--- src/rtl/echo_indication_input.sv ---
// Two-entry tagged word FIFO feeding the heard indication.
// Words whose tag is not TAG_HEARD are dropped and counted.
module echo_indication_input #(
  parameter int TAG_HEARD  = 1,
  parameter int TAG_WIDTH  = 16,
  parameter int DATA_WIDTH = 32
) (
  input  logic                              CLK,
  input  logic                              RST,
  input  logic                              pipe_enq__ENA,
  input  logic [TAG_WIDTH+2*DATA_WIDTH-1:0] pipe_enq_v,
  output logic                              pipe_enq__RDY,
  output logic                              indication_heard__ENA,
  output logic [DATA_WIDTH-1:0]             indication_heard_meth,
  output logic [DATA_WIDTH-1:0]             indication_heard_v,
  input  logic                              indication_heard__RDY,
  output logic [15:0]                       drop_count
);

  localparam int W = TAG_WIDTH + 2 * DATA_WIDTH;

  logic [W-1:0]  mem_q [2];
  logic [1:0]    valid_q;
  logic [1:0]    valid_d;
  logic          wp_q;
  logic          rp_q;
  logic [15:0]   drop_q;
  logic [15:0]   drop_d;

  logic [W-1:0]  head;
  logic          head_vld;
  logic          head_hit;
  logic          enq;
  logic          heard;
  logic          discard;
  logic          deq;

  assign head     = mem_q[rp_q];
  assign head_vld = valid_q[rp_q];
  assign head_hit = head[W-1 -: TAG_WIDTH] == TAG_WIDTH'(TAG_HEARD);

  assign pipe_enq__RDY = ~&valid_q;
  assign enq           = pipe_enq__ENA & pipe_enq__RDY;
  assign heard         = head_vld & head_hit & indication_heard__RDY;
  assign discard       = head_vld & ~head_hit;
  assign deq           = heard | discard;

  assign indication_heard__ENA = heard;
  assign drop_count            = drop_q;

  // Stored entries are not cleared on dequeue, so gate by valid.
  assign indication_heard_meth =
    head_vld ? head[2*DATA_WIDTH-1 -: DATA_WIDTH] : '0;
  assign indication_heard_v =
    head_vld ? head[DATA_WIDTH-1:0] : '0;

  always_comb begin
    valid_d = valid_q;
    if (deq) valid_d[rp_q] = 1'b0;
    if (enq) valid_d[wp_q] = 1'b1;
  end

  always_comb begin
    drop_d = drop_q;
    if (discard && drop_q != 16'hFFFF)
      drop_d = drop_q + 16'd1;
  end

  always_ff @(posedge CLK or posedge RST) begin
    if (RST) begin
      mem_q[0] <= '0;
      mem_q[1] <= '0;
      valid_q  <= 2'b00;
      wp_q     <= 1'b0;
      rp_q     <= 1'b0;
      drop_q   <= 16'd0;
    end else begin
      valid_q <= valid_d;
      drop_q  <= drop_d;
      if (enq) begin
        mem_q[wp_q] <= pipe_enq_v;
        wp_q        <= ~wp_q;
      end
      if (deq) rp_q <= ~rp_q;
    end
  end

endmodule

--- config.mk ---
export PLATFORM = asap7
export DESIGN_NAME = echo_indication_input
export DESIGN_NICKNAME = d
export VERILOG_FILES = /design/src/rtl/echo_indication_input.sv
export SDC_FILE = /design/constraint.sdc
export NUM_CORES = 1
export LEC_CHECK = 0
export ABC_AREA = 1
export BUFFER_PORTS_ARGS = -buffer_cell BUFx2_ASAP7_75t_R
export CORE_ASPECT_RATIO = 1.4
export CORE_MARGIN = 1.5
export CORE_UTILIZATION = 62
export CORNER = TC
export CTS_CLUSTER_SIZE = 30
export DETAILED_ROUTE_END_ITERATION = 8
export PLACE_DENSITY = 0.94
export SLEW_MARGIN = 20
export SYNTH_ARGS = -nofsm -noshare
export SYNTH_HDL_FRONTEND = slang
export SYNTH_SLANG_ARGS = --single-unit
--- constraint.sdc ---
# times in ps, capacitances in fF
create_clock -name CLK -period 1050 [get_ports CLK]
set_input_delay 105 -clock CLK [delete_from_list [all_inputs] [get_ports CLK]]
set_output_delay 105 -clock CLK [all_outputs]
set_load 5 [all_outputs]
--- asap7_excerpts/config.mk ---
# From asap7/config.mk (excerpt)
# The design's config.mk overrides what is set with ?=.
export DONT_USE_CELLS          = *x1p*_ASAP7* *xp*_ASAP7*
export DONT_USE_CELLS          += SDF* ICG*
export MIN_ROUTING_LAYER       ?= M2
export MIN_CLK_ROUTING_LAYER   ?= M4
export MAX_ROUTING_LAYER       ?= M7
--- asap7_excerpts/tech.lef ---
# From asap7/lef/asap7_tech_1x_201209.lef (excerpt)
LAYER M1
  TYPE ROUTING ;
  DIRECTION VERTICAL ;
  PITCH 0.036 ;
  WIDTH 0.018 ;
END M1
LAYER M2
  TYPE ROUTING ;
  DIRECTION HORIZONTAL ;
  WIDTH 0.018 ;
  PITCH 0.045 0.036 ;
END M2
LAYER M3
  TYPE ROUTING ;
  DIRECTION VERTICAL ;
  PITCH 0.036 ;
  WIDTH 0.018 ;
END M3
LAYER M4
  TYPE ROUTING ;
  DIRECTION HORIZONTAL ;
  PITCH 0.048 ;
  WIDTH 0.024 ;
END M4
LAYER M5
  TYPE ROUTING ;
  DIRECTION VERTICAL ;
  PITCH 0.048 ;
  WIDTH 0.024 ;
END M5
LAYER M6
  TYPE ROUTING ;
  DIRECTION HORIZONTAL ;
  PITCH 0.064 ;
  WIDTH 0.032 ;
END M6
LAYER M7
  TYPE ROUTING ;
  DIRECTION VERTICAL ;
  PITCH 0.064 ;
  WIDTH 0.032 ;
  TYPE ROUTING ;
  DIRECTION VERTICAL ;
END M7
# From asap7/lef/asap7sc7p5t_28_R_1x_220121a.lef (excerpt)
SITE asap7sc7p5t
  CLASS CORE ;
  SIZE 0.054 BY 0.270 ;
END asap7sc7p5t
--- asap7_excerpts/setRC.tcl ---
# From asap7/setRC.tcl (excerpt)
# Resistance in kohm and capacitance in fF, per um of wire. Final timing uses extracted values instead.
set_layer_rc -layer M2 -resistance 4.62311E-02 -capacitance 1.84542E-01
set_layer_rc -layer M3 -resistance 3.63251E-02 -capacitance 1.53955E-01
set_layer_rc -layer M4 -resistance 2.03083E-02 -capacitance 1.89434E-01
set_layer_rc -layer M5 -resistance 1.93005E-02 -capacitance 1.71593E-01
set_layer_rc -layer M6 -resistance 1.18619E-02 -capacitance 1.76146E-01
set_layer_rc -layer M7 -resistance 1.25311E-02 -capacitance 1.47030E-01
set_wire_rc -signal -resistance 3.23151E-02 -capacitance 1.73323E-01
set_wire_rc -clock -resistance 5.13971E-02 -capacitance 1.44549E-01
--- asap7_excerpts/cells.lib ---
/* Parts of the Liberty data used for synthesis and timing (excerpt, values as in the source). It
   holds, for a selection of cell families, the type with the most instances after synthesis of run
   1. Some cells of the worst setup path after synthesis of run 1 are included. Some of that path's
   arcs have their delay table, with only the index points near the path's slews and loads. Of an
   arc's conditions, only those that set its delay on the path are kept. The other tables are
   samples, cut to their first index points. All files have the units and conditions of the first.
   Everything else is left out. */
/* asap7/lib/NLDM/asap7sc7p5t_INVBUF_RVT_TT_nldm_220122.lib.gz */
library (asap7sc7p5t_INVBUF_RVT_TT_nldm_211120) {
  delay_model : table_lookup;
  capacitive_load_unit (1,ff);
  leakage_power_unit : "1pW";
  time_unit : "1ps";
  voltage_unit : "1V";
  nom_temperature : 25;
  nom_voltage : 0.7;
  operating_conditions (PVT_0P7V_25C) {
    process : 1;
    temperature : 25;
    voltage : 0.7;
  }
  lu_table_template (delay_template_7x7_x1) {
    variable_1 : input_net_transition;
    variable_2 : total_output_net_capacitance;
  }
  cell (BUFx6f_ASAP7_75t_R) {
    area : 0.1458;
    pin (Y) {
      direction : output;
      function : "A";
      max_capacitance : 184.32;
      timing () {
        related_pin : "A";
        timing_sense : positive_unate;
        timing_type : combinational;
        cell_rise (delay_template_7x7_x1) {
          index_1 ("20, 40");
          index_2 ("5.76, 11.52");
          values ( \
            "22.1322, 26.3731", \
            "27.1907, 31.4782" \
          );
        }
      }
    }
    pin (A) {
      direction : input;
      capacitance : 1.20287;
    }
  }
  cell (INVx2_ASAP7_75t_R) {
    area : 0.05832;
    pin (Y) {
      direction : output;
      function : "!A";
      max_capacitance : 92.16;
      timing () {
        related_pin : "A";
        timing_sense : negative_unate;
        timing_type : combinational;
        cell_rise (delay_template_7x7_x1) {
          index_1 ("10, 20");
          index_2 ("1.44, 2.88");
          values ( \
            "8.27935, 11.1874", \
            "11.0707, 14.8192" \
          );
        }
      }
    }
    pin (A) {
      direction : input;
      capacitance : 1.19281;
    }
  }
}
/* asap7/lib/NLDM/asap7sc7p5t_OA_RVT_TT_nldm_211120.lib.gz */
library (asap7sc7p5t_OA_RVT_TT_nldm_211120) {
  lu_table_template (delay_template_7x7_x1) {
    variable_1 : input_net_transition;
    variable_2 : total_output_net_capacitance;
  }
  power_lut_template (power_template_7x7_x1) {
    variable_1 : input_transition_time;
    variable_2 : total_output_net_capacitance;
  }
  cell (OA21x2_ASAP7_75t_R) {
    area : 0.10206;
    leakage_power () {
      value : 177.822;
    }
    pin (Y) {
      direction : output;
      function : "(A1 * B) + (A2 * B)";
      max_capacitance : 92.16;
      timing () {
        related_pin : "B";
        timing_sense : positive_unate;
        timing_type : combinational;
        when : "(A1 * !A2)";
        cell_rise (delay_template_7x7_x1) {
          index_1 ("20, 40, 80");
          index_2 ("2.88, 5.76");
          values ( \
            "28.9025, 35.2839", \
            "33.0099, 39.4472", \
            "39.2085, 45.718" \
          );
        }
      }
      internal_power () {
        related_pin : "B";
        when : "(!A1 * A2)";
        rise_power (power_template_7x7_x1) {
          index_1 ("5, 10, 20");
          index_2 ("1.44, 2.88");
          values ( \
            "0.171632, 0.179926", \
            "0.167973, 0.176017", \
            "0.163838, 0.167562" \
          );
        }
      }
    }
    pin (A1) {
      direction : input;
      capacitance : 0.554684;
    }
    pin (A2) {
      direction : input;
      capacitance : 0.584891;
    }
    pin (B) {
      direction : input;
      capacitance : 0.572654;
    }
  }
}
/* asap7/lib/NLDM/asap7sc7p5t_SEQ_RVT_TT_nldm_220123.lib */
library (asap7sc7p5t_SEQ_RVT_TT_nldm_220123) {
  power_lut_template (passive_power_template_7x1) {
    variable_1 : input_transition_time;
  }
  cell (DFFASRHQNx1_ASAP7_75t_R) {
    area : 0.37908;
    leakage_power () {
      value : 288.555;
    }
    pin (QN) {
      direction : output;
      function : "IQN";
      max_capacitance : 46.08;
    }
    pin (CLK) {
      direction : input;
      capacitance : 0.462899;
      internal_power () {
        when : "(!D * !RESETN * !SETN * !QN)";
        rise_power (passive_power_template_7x1) {
          index_1 ("5, 10, 20");
          values ( \
            "0.267014, 0.264108, 0.259228" \
          );
        }
      }
    }
    pin (D) {
      direction : input;
      capacitance : 0.561679;
    }
    pin (RESETN) {
      direction : input;
      capacitance : 0.73979;
    }
    pin (SETN) {
      direction : input;
      capacitance : 1.07945;
    }
    ff (IQN,IQNN) {
      clear : "!SETN";
      clocked_on : "CLK";
      next_state : "!D";
      preset : "!RESETN";
    }
  }
}
/* asap7/lib/NLDM/asap7sc7p5t_SIMPLE_RVT_TT_nldm_211120.lib.gz */
library (asap7sc7p5t_SIMPLE_RVT_TT_nldm_211120) {
  lu_table_template (delay_template_7x7_x1) {
    variable_1 : input_net_transition;
    variable_2 : total_output_net_capacitance;
  }
  cell (NAND2x1_ASAP7_75t_R) {
    area : 0.08748;
    leakage_power () {
      value : 91.2355;
    }
    pin (Y) {
      direction : output;
      function : "(!A) + (!B)";
      max_capacitance : 46.08;
    }
    pin (A) {
      direction : input;
      capacitance : 0.990183;
    }
    pin (B) {
      direction : input;
      capacitance : 0.990331;
    }
  }
  cell (OR2x2_ASAP7_75t_R) {
    area : 0.08748;
    pin (Y) {
      direction : output;
      function : "(A) + (B)";
      max_capacitance : 92.16;
      timing () {
        related_pin : "B";
        timing_sense : positive_unate;
        timing_type : combinational;
        cell_fall (delay_template_7x7_x1) {
          index_1 ("5, 10, 20, 40");
          index_2 ("1.44, 2.88");
          values ( \
            "22.7402, 26.1801", \
            "24.0987, 27.5225", \
            "27.3217, 30.7461", \
            "33.2661, 36.7419" \
          );
        }
      }
    }
    pin (A) {
      direction : input;
      capacitance : 0.506717;
    }
    pin (B) {
      direction : input;
      capacitance : 0.520764;
    }
  }
}
== The excerpt's cells in the synthesized netlist of run 1 ==
Instances and area
  OA21x2: number 219, area of all instances 22.351 µm²
  DFFASRHQNx1: number 180, area of all instances 68.234 µm²
  NAND2x1: number 175, area of all instances 15.309 µm²
  OR2x2: number 2, area of all instances 0.175 µm²
  BUFx6f: number 1, area of all instances 0.146 µm²
  INVx2: number 1, area of all instances 0.058 µm²
  types not in the excerpt (24): number 333, area of all instances 30.968 µm²
  all cells: number 911, area of all instances 137.242 µm²

== Worst setup path after synthesis of run 1, arc by arc ==
No wires, ideal clock.
Launch
  kind: register to output
  clock arrival at the launching flip-flop: 0.0 ps
Arc by arc
  DFFASRHQNx1: arc CLK to QN, transitions rise to rise, input slew 0.0 ps, load capacitance 1.20 fF, arc delay 53.0 ps
  BUFx6f: arc A to Y, transitions rise to rise, input slew 23.9 ps, load capacitance 8.38 fF, arc delay 25.1 ps
  INVx4: arc A to Y, transitions rise to fall, input slew 16.8 ps, load capacitance 6.45 fF, arc delay 12.7 ps
  OR2x2: arc B to Y, transitions fall to fall, input slew 14.6 ps, load capacitance 0.57 fF, arc delay 23.5 ps
  OA21x2: arc B to Y, transitions fall to fall, input slew 8.7 ps, load capacitance 1.19 fF, arc delay 17.7 ps
  INVx2: arc A to Y, transitions fall to rise, input slew 10.9 ps, load capacitance 2.31 fF, arc delay 10.3 ps
  BUFx2: arc A to Y, transitions rise to rise, input slew 12.8 ps, load capacitance 5.50 fF, arc delay 28.7 ps
  BUFx2: arc A to Y, transitions rise to rise, input slew 27.8 ps, load capacitance 5.73 fF, arc delay 33.6 ps
  OA21x2: arc B to Y, transitions rise to rise, input slew 29.0 ps, load capacitance 5.00 fF, arc delay 35.5 ps
End of the path
  arrival: 240.1 ps
  data required time: 945.0 ps
  slack: 704.9 ps

==> metrics, run 1 <==
Max Cap Viol 0; Final WS setup around 470 ps; CTS tree built; DIE HEIGHT a little over 20 um; Worst Setup Path Type register to output port; Seq. cell area between 60 and 70 sq um; M2 WL between 800 and 900 um; LEAKAGE around 110 nW; Yosys warnings 1; Detailed Route Iter0 Violations 247; Worst-path clk slew between 15 and 20 ps; cts bufs inserted 17; vias per cell ~6.7; Worst Path Max Fanout 71; sequential share of power 33.6%; Post-Syn Area approximately 140 sq um; Net count, final between 1000 and 1500; area delta synth->final 20.2%; #FFs+latches synth 180; final hold vios 0; clock network power share roughly an eighth; register area share after synthesis 49.7%; largest net degree at the start of global routing roughly 110; routed vias just over 9000; antenna-violating nets left 0; die width between 15 and 20 um; Reg2Reg Depth 8; Core Util, Final about 76%; PortBufs ~170; fraction of layout cells with a size suffix above 1 between 30% and 40%; largest area contributor in the netlist DFFASRHQNx1; placed insts ~1300; core area around 220 sq um; Internal Pwr Total 0.000729 W; M3 WL approximately 1400 um; Critical Path AT between 400 and 500 ps; period utilization a little over half; Slew @ Worst Pin ~240 ps; Final GP Congestion 0.552; Peak Freq 1740 MHz; Hold WC Path Type primary input to asynchronous set/reset pin; Critical Path Source Type register; Initial Util roughly 63%; vias in the first global route between 8000 and 9000; sw frac a little over two fifths; Tot GR Track Use 9.91%; CTS Buffer Depth 2; CP endpoint kind output port; synth unique cells 30; Total Die Area ~320 sq um; CP startpoint rp_q$_DFFE_PP0P_; HPWL Detailed around 1800 um; WP data required roughly 950 ps; CTS sink count between 150 and 200; Slew HR a little over a quarter; Sw Pwr 0.000536 W; Setup crit end indication_heard_meth[17]; antenna diode count 0; Boundary Pins between 150 and 200; Setup Skew 5.46 ps; reg-to-reg critical path startpoint rp_q$_DFFE_PP0P_; post-CTS resize count 0; Max IR drop VDD ~3.3 mV; Comb power frac between 50% and 60%; r2r setup slk between 500 and 600 ps; top cell type's share of synthesized area approximately half; clock root cell BUFx4; FILL cells 1036; final critical-path required period ~580 ps; Overflow after GRT 0; Setup-failing EPs final 0; Syn Area/Cell ~0.15 sq um; first-pass GRT wire length 4210 um; synth top area cells DFFASRHQNx1 50%, OA21x2 16%, NAND2x1 11%; Post-CTS Hold Fix Bufs 0; later-pin clock latency in the skew report approximately 85 ps; drt total wl between 2000 and 3000 um; RSZ-0062 raised after global routing false; wire length on M4 just over 300 um; multi-input logic area 62.8 sq um; Post-Syn Instances around 900; H-tree depth 4; Routed wire per std cell a little under 2 um; outcome complete, no violations; Post-CTS Setup Inserts 0; Slew Limit Fails 0; DRT Pass-1 Iters 4; Worst R2R End drop_count[13]$_DFFE_PP0P_; total negative slack 0 ps; drt drc 0; Finished Layout Cells ~1400; PwrDens roughly 7700 nW/um^2; dpl ws about 530 ps; row count 64
registers in the layout (all words and copies together), names as in the netlist:
signal	count
mem_q	160
drop_count	16
valid_q	2
rp_q	1
wp_q	1
critical path, cell delays in order, from the launching register on:
cell and delay (ps):
DFFASRHQNx1 75, BUFx6f 55, OA21x2 50, INVx2 8
BUFx3 69, OA21x2 47, BUFx2 29
placed cells by master (no fill, tap or decap), drive strengths merged, types with 6 or more instances in the layout:
cell type and n:
AND3 6, AND2 7, NOR2 150, BUF 199, TIEHI 180, OAI21 32
AO21 6, INV 43, XOR2 16, NAND2 176, DFFASRHQN 180, NAND3 8
OA21 219
cell type report:
| type | instances | area share, % |
|---|---|---|
| tie cells | 180 | 4.77 |
| repair buffers | 180 | 9.32 |
| clock inverters | 12 | 0.972 |
| clock buffers | 19 | 2.25 |
| well taps | 128 | 2.26 |
| flip-flops and latches | 180 | 41.4 |
| inverters | 33 | 0.955 |
| multi-input cells | 638 | 38.1 |
logic make-up after synthesis:
family	count (synthesis)	synth area share, %
compound gates	261	19.8
buf+inv	92	4.46
simple gates	360	24.0
other cells	1	0.0319
xor+xnor	17	1.99
flops	180	49.7
per-stage QoR:
stage | power, W | cell area (sq um) | hold slack, ps
floorplan | 0.000990 | 145 | 56.9
global placement | 0.00109 | 157 | 59.0
detailed placement | 0.00110 | 157 | 59.5
CTS | 0.00126 | 162 | 38.2
global route | 0.00130 | 165 | 22.0
finish | 0.00127 | 165 | 26.4
cells in the mapped netlist:
cell           n
XNOR2x2        1
BUFx3          2
BUFx12f        1
AND4x1         4
DFFASRHQNx1  180
NOR2x1       146
BUFx6f         1
XOR2x2        16
OAI21x1       32
AOI21x1        2
INVx3          1
BUFx2         55
OA21x2       219
NOR3x1         4
OAI22x1        1
OR2x2          2
INVx1         30
AND3x1         6
AO21x1         6
NOR3x2         1
AND5x1         2
NAND2x2        1
INVx2          1
NAND3x1        8
AOI22x1        1
TIEHIx1        1
NOR2x2         4
NAND2x1      175
INVx4          1
AND2x2         7
power groups by stage:
stage	sequential, W	combinational [W]	clock [W]
2_1_floorplan	0.000423	0.000568	0
3_3_place_gp	0.000427	0.000664	0
3_5_place_dp	0.000430	0.000669	0
4_1_cts	0.000425	0.000673	0.000160
5_1_grt	0.000431	0.000708	0.000166
6_report	0.000426	0.000680	0.000159
worst min path at each step:
stage	endpoint	slack, ps	cells past startpoint
4_1_cts	mem_q[95]$_DFFE_PP0P_	38	2
2_1_floorplan	valid_q[0]$_DFF_PP0_	57	1
5_1_grt	mem_q[97]$_DFFE_PP0P_	22	2
3_3_place_gp	valid_q[0]$_DFF_PP0_	59	1
3_5_place_dp	valid_q[0]$_DFF_PP0_	59	1
6_report	mem_q[94]$_DFFE_PP0P_	26	2
per-layer routing:
metal / GRT usage (%) / up-vias / part of all wire [%]
M2: 21.8 / 4960 / 32
M7: 0 / - / 0
M6: 0 / 0 / 0
M1: - / 3403 / -
M3: 20.5 / 647 / 52
M5: 3.36 / 0 / 4.5
M4: 2.82 / 116 / 11
Power figures use the tool's default switching activity.
==> inputs of run 2 (changes only) <==
Settings changed: ABC_AREA 1 to 0, CORE_UTILIZATION 62 to 57, PLACE_DENSITY 0.94 to 0.89.
Clock period 1050 ps to 580 ps, I/O delays scaled along.
==> run 2 against run 1 <==
Net effect: routed wire length rose by 4.6%; core utilization decreased by 3.7 points; via count rose by 4.5%; cell area decreased by 1.7%; count of clock-buffer cells in the layout up 6; global-route usage is 0.26 points higher; sequential share of layout area increased by 0.70 points; register-to-register slack got worse by 380 ps; non-clock buffer count up 79.
==> metrics, run 2 <==
final hold vios 0; Core Util, Final between 70% and 80%; Critical Path Source Type register; Worst Path Max Fanout 42; top cell type's share of synthesized area between 50% and 60%; Biggest register mem_q; CTS tree built; HPWL Detailed 1840 um; Slew @ Worst Pin approximately 270 ps; Boundary Pins 166; Detailed Route Iter0 Violations roughly 260; LEAKAGE about 110 nW; Net count, final between 1000 and 1500; Worst-path clk slew roughly 16 ps; Yosys warnings 1; antenna diode count 0; Final GP Congestion between 0.5 and 0.6; vias per cell a little under 7; antenna-violating nets left 0; Setup-failing EPs final 0; DRT Pass-1 Iters 4; Setup Skew ~5.7 ps; PwrDens between 10000 and 15000 nW/um^2; register area share after synthesis between 50 and 60%; Hold WC Path Type primary input to asynchronous set/reset pin; Post-Syn Area between 100 and 150 sq um; drt total wl 2780 um; #FFs+latches synth between 150 and 200; Max Cap Viol 0; Slew HR between 10% and 20%; die width ~16 um; clock root cell BUFx4; period utilization between 90% and 100%; most frequent cells in the layout 246 x BUFx2, 180 x DFFASRHQNx1, 180 x TIEHIx1; routed vias around 9500; core area ~220 sq um; RSZ-0062 raised after global routing false; DIE HEIGHT between 20 and 25 um; Reg2Reg Depth 5; PortBufs 165; Total Die Area 329 sq um; CTS sink count 180; area delta synth->final 24.6%; Post-CTS Hold Fix Bufs 80; dpl ws 146 ps; Final WS setup 48.8 ps; Overflow after GRT 0; Tot GR Track Use 10.2%; WP data required 522 ps; CTS Buffer Depth 2; vias in the first global route roughly 8800; top-count cell post-synth DFFASRHQNx1; cts bufs inserted 17; Async SR Flop Fraction 100%; Syn Area/Cell between 0.15 and 0.2 sq um; first-pass GRT wire length approximately 4400 um; total negative slack 0 ps; largest net degree at the start of global routing around 110; Critical Path AT between 400 and 500 ps; commonest non-fill, non-tap cell in the layout BUFx2; Worst Setup Path Type register to output port; Finished Layout Cells around 1400; row count 65; top cells by count, synth 180 x DFFASRHQNx1, 161 x OA21x2, 159 x NAND2x1, 85 x INVx1, 72 x AO21x1; fraction of layout cells with a size suffix above 1 between 40% and 50%; number of flip-flops in the largest register 160; Max IR drop VDD between 4 and 5 mV; synth top area cells DFFASRHQNx1 52%, OA21x2 13%, NAND2x1 11%; drt drc 0; CP endpoint kind output port; H-tree depth 4; Routed wire per std cell 1.99 um; Peak Freq 1880 MHz; FILL cells roughly 1000; Slew Limit Fails 0; Post-Syn Instances ~860; largest area contributor in the netlist DFFASRHQNx1; synth unique cells 31; later-pin clock latency in the skew report 86 ps; placed insts 1281; Initial Util between 50% and 60%; final critical-path required period between 500 and 600 ps; Post-CTS Setup Inserts 0; post-CTS resize count 0; Top FF cell, synth DFFASRHQNx1; outcome complete, no violations
## run 2: changes by cell type after synthesis, moves of 8 or more
| cell | delta |
|---|---|
| OA21x2 | -58 |
| INVx1 | +55 |
| NAND3x1 | -8 |
| NAND2x1 | -16 |
| OR3x1 | +9 |
| OR4x1 | +12 |
| NOR2x1 | -145 |
| XNOR2x2 | +8 |
| OA211x2 | +65 |
| XOR2x2 | -16 |
| OAI21x1 | -30 |
| AO21x1 | +66 |
## run 2: final cells by class
class	instances	area, sq um	area share [%]
clock buffer	25	4.91	3.03
clock inverter	7	0.671	0.413
multi-input combinational	529	53.0	32.6
sequential	180	68.2	42.1
timing repair buffer	259	19.9	12.3
inverter	86	3.83	2.36
tap	130	3.79	2.34
tie	180	7.87	4.85
## run 2: worst max-delay path, cell delays in order (launching register included)
cell,delay (ps)
DFFASRHQNx1,73
BUFx3,51
AND2x2,41
AOI21x1,68
BUFx3,69
OA211x2,42
BUFx2,28
## run 2: cell families (layout without fill, tap and decap cells)
| family | after synthesis | in the layout | share of synthesized area (%) |
|---|---|---|---|
| AO/OA/AOI/OAI | 303 | 303 | 23.7 |
| AND/OR/NAND/NOR | 210 | 210 | 14.9 |
| flip-flops | 180 | 180 | 52.4 |
| buffers and inverters | 153 | 377 | 6.91 |
| XOR/XNOR | 16 | 16 | 2.05 |
| other | 1 | 180 | 0.0336 |
## run 2: worst paths after layout
path	start	endpoint	slack, ps
min	RST	mem_q[20]$_DFFE_PP0P_	5
max	rp_q$_DFFE_PP0P_	indication_heard_meth[13]	49
max in group asynchronous	RST	mem_q[148]$_DFFE_PP0P_	431
max reg2reg	valid_q[0]$_DFF_PP0_	mem_q[136]$_DFFE_PP0P_	163
min in group CLK	indication_heard__RDY	valid_q[0]$_DFF_PP0_	7
min reg2reg	valid_q[1]$_DFF_PP0_	valid_q[1]$_DFF_PP0_	66
## run 2: per-stage QoR
step / total power, W / instance area [sq um] / hold slack (ps)
3_5_place_dp: 0.00197 / 150 / 66.7
5_1_grt: 0.00237 / 162 / 2.00
4_1_cts: 0.00230 / 161 / 3.28
6_report: 0.00230 / 162 / 5.06
3_3_place_gp: 0.00196 / 150 / 65.8
2_1_floorplan: 0.00177 / 138 / 63.4
## run 2: where the power goes
part	switching [W]	internal, W
logic	0.000677	0.000570
clock network	0.000138	0.000180
registers	0.000109	0.000627
## run 2: routing by layer
layer,GRT usage [%],part of all wire (%),routed length [um],vias up
M3,21.6,52,1450,795
M4,2.89,13,352,114
M6,0,0,0,0
M5,3.12,3.9,108,0
M7,0,0,0,-
M2,22.1,31,866,5152
M1,-,-,-,3473
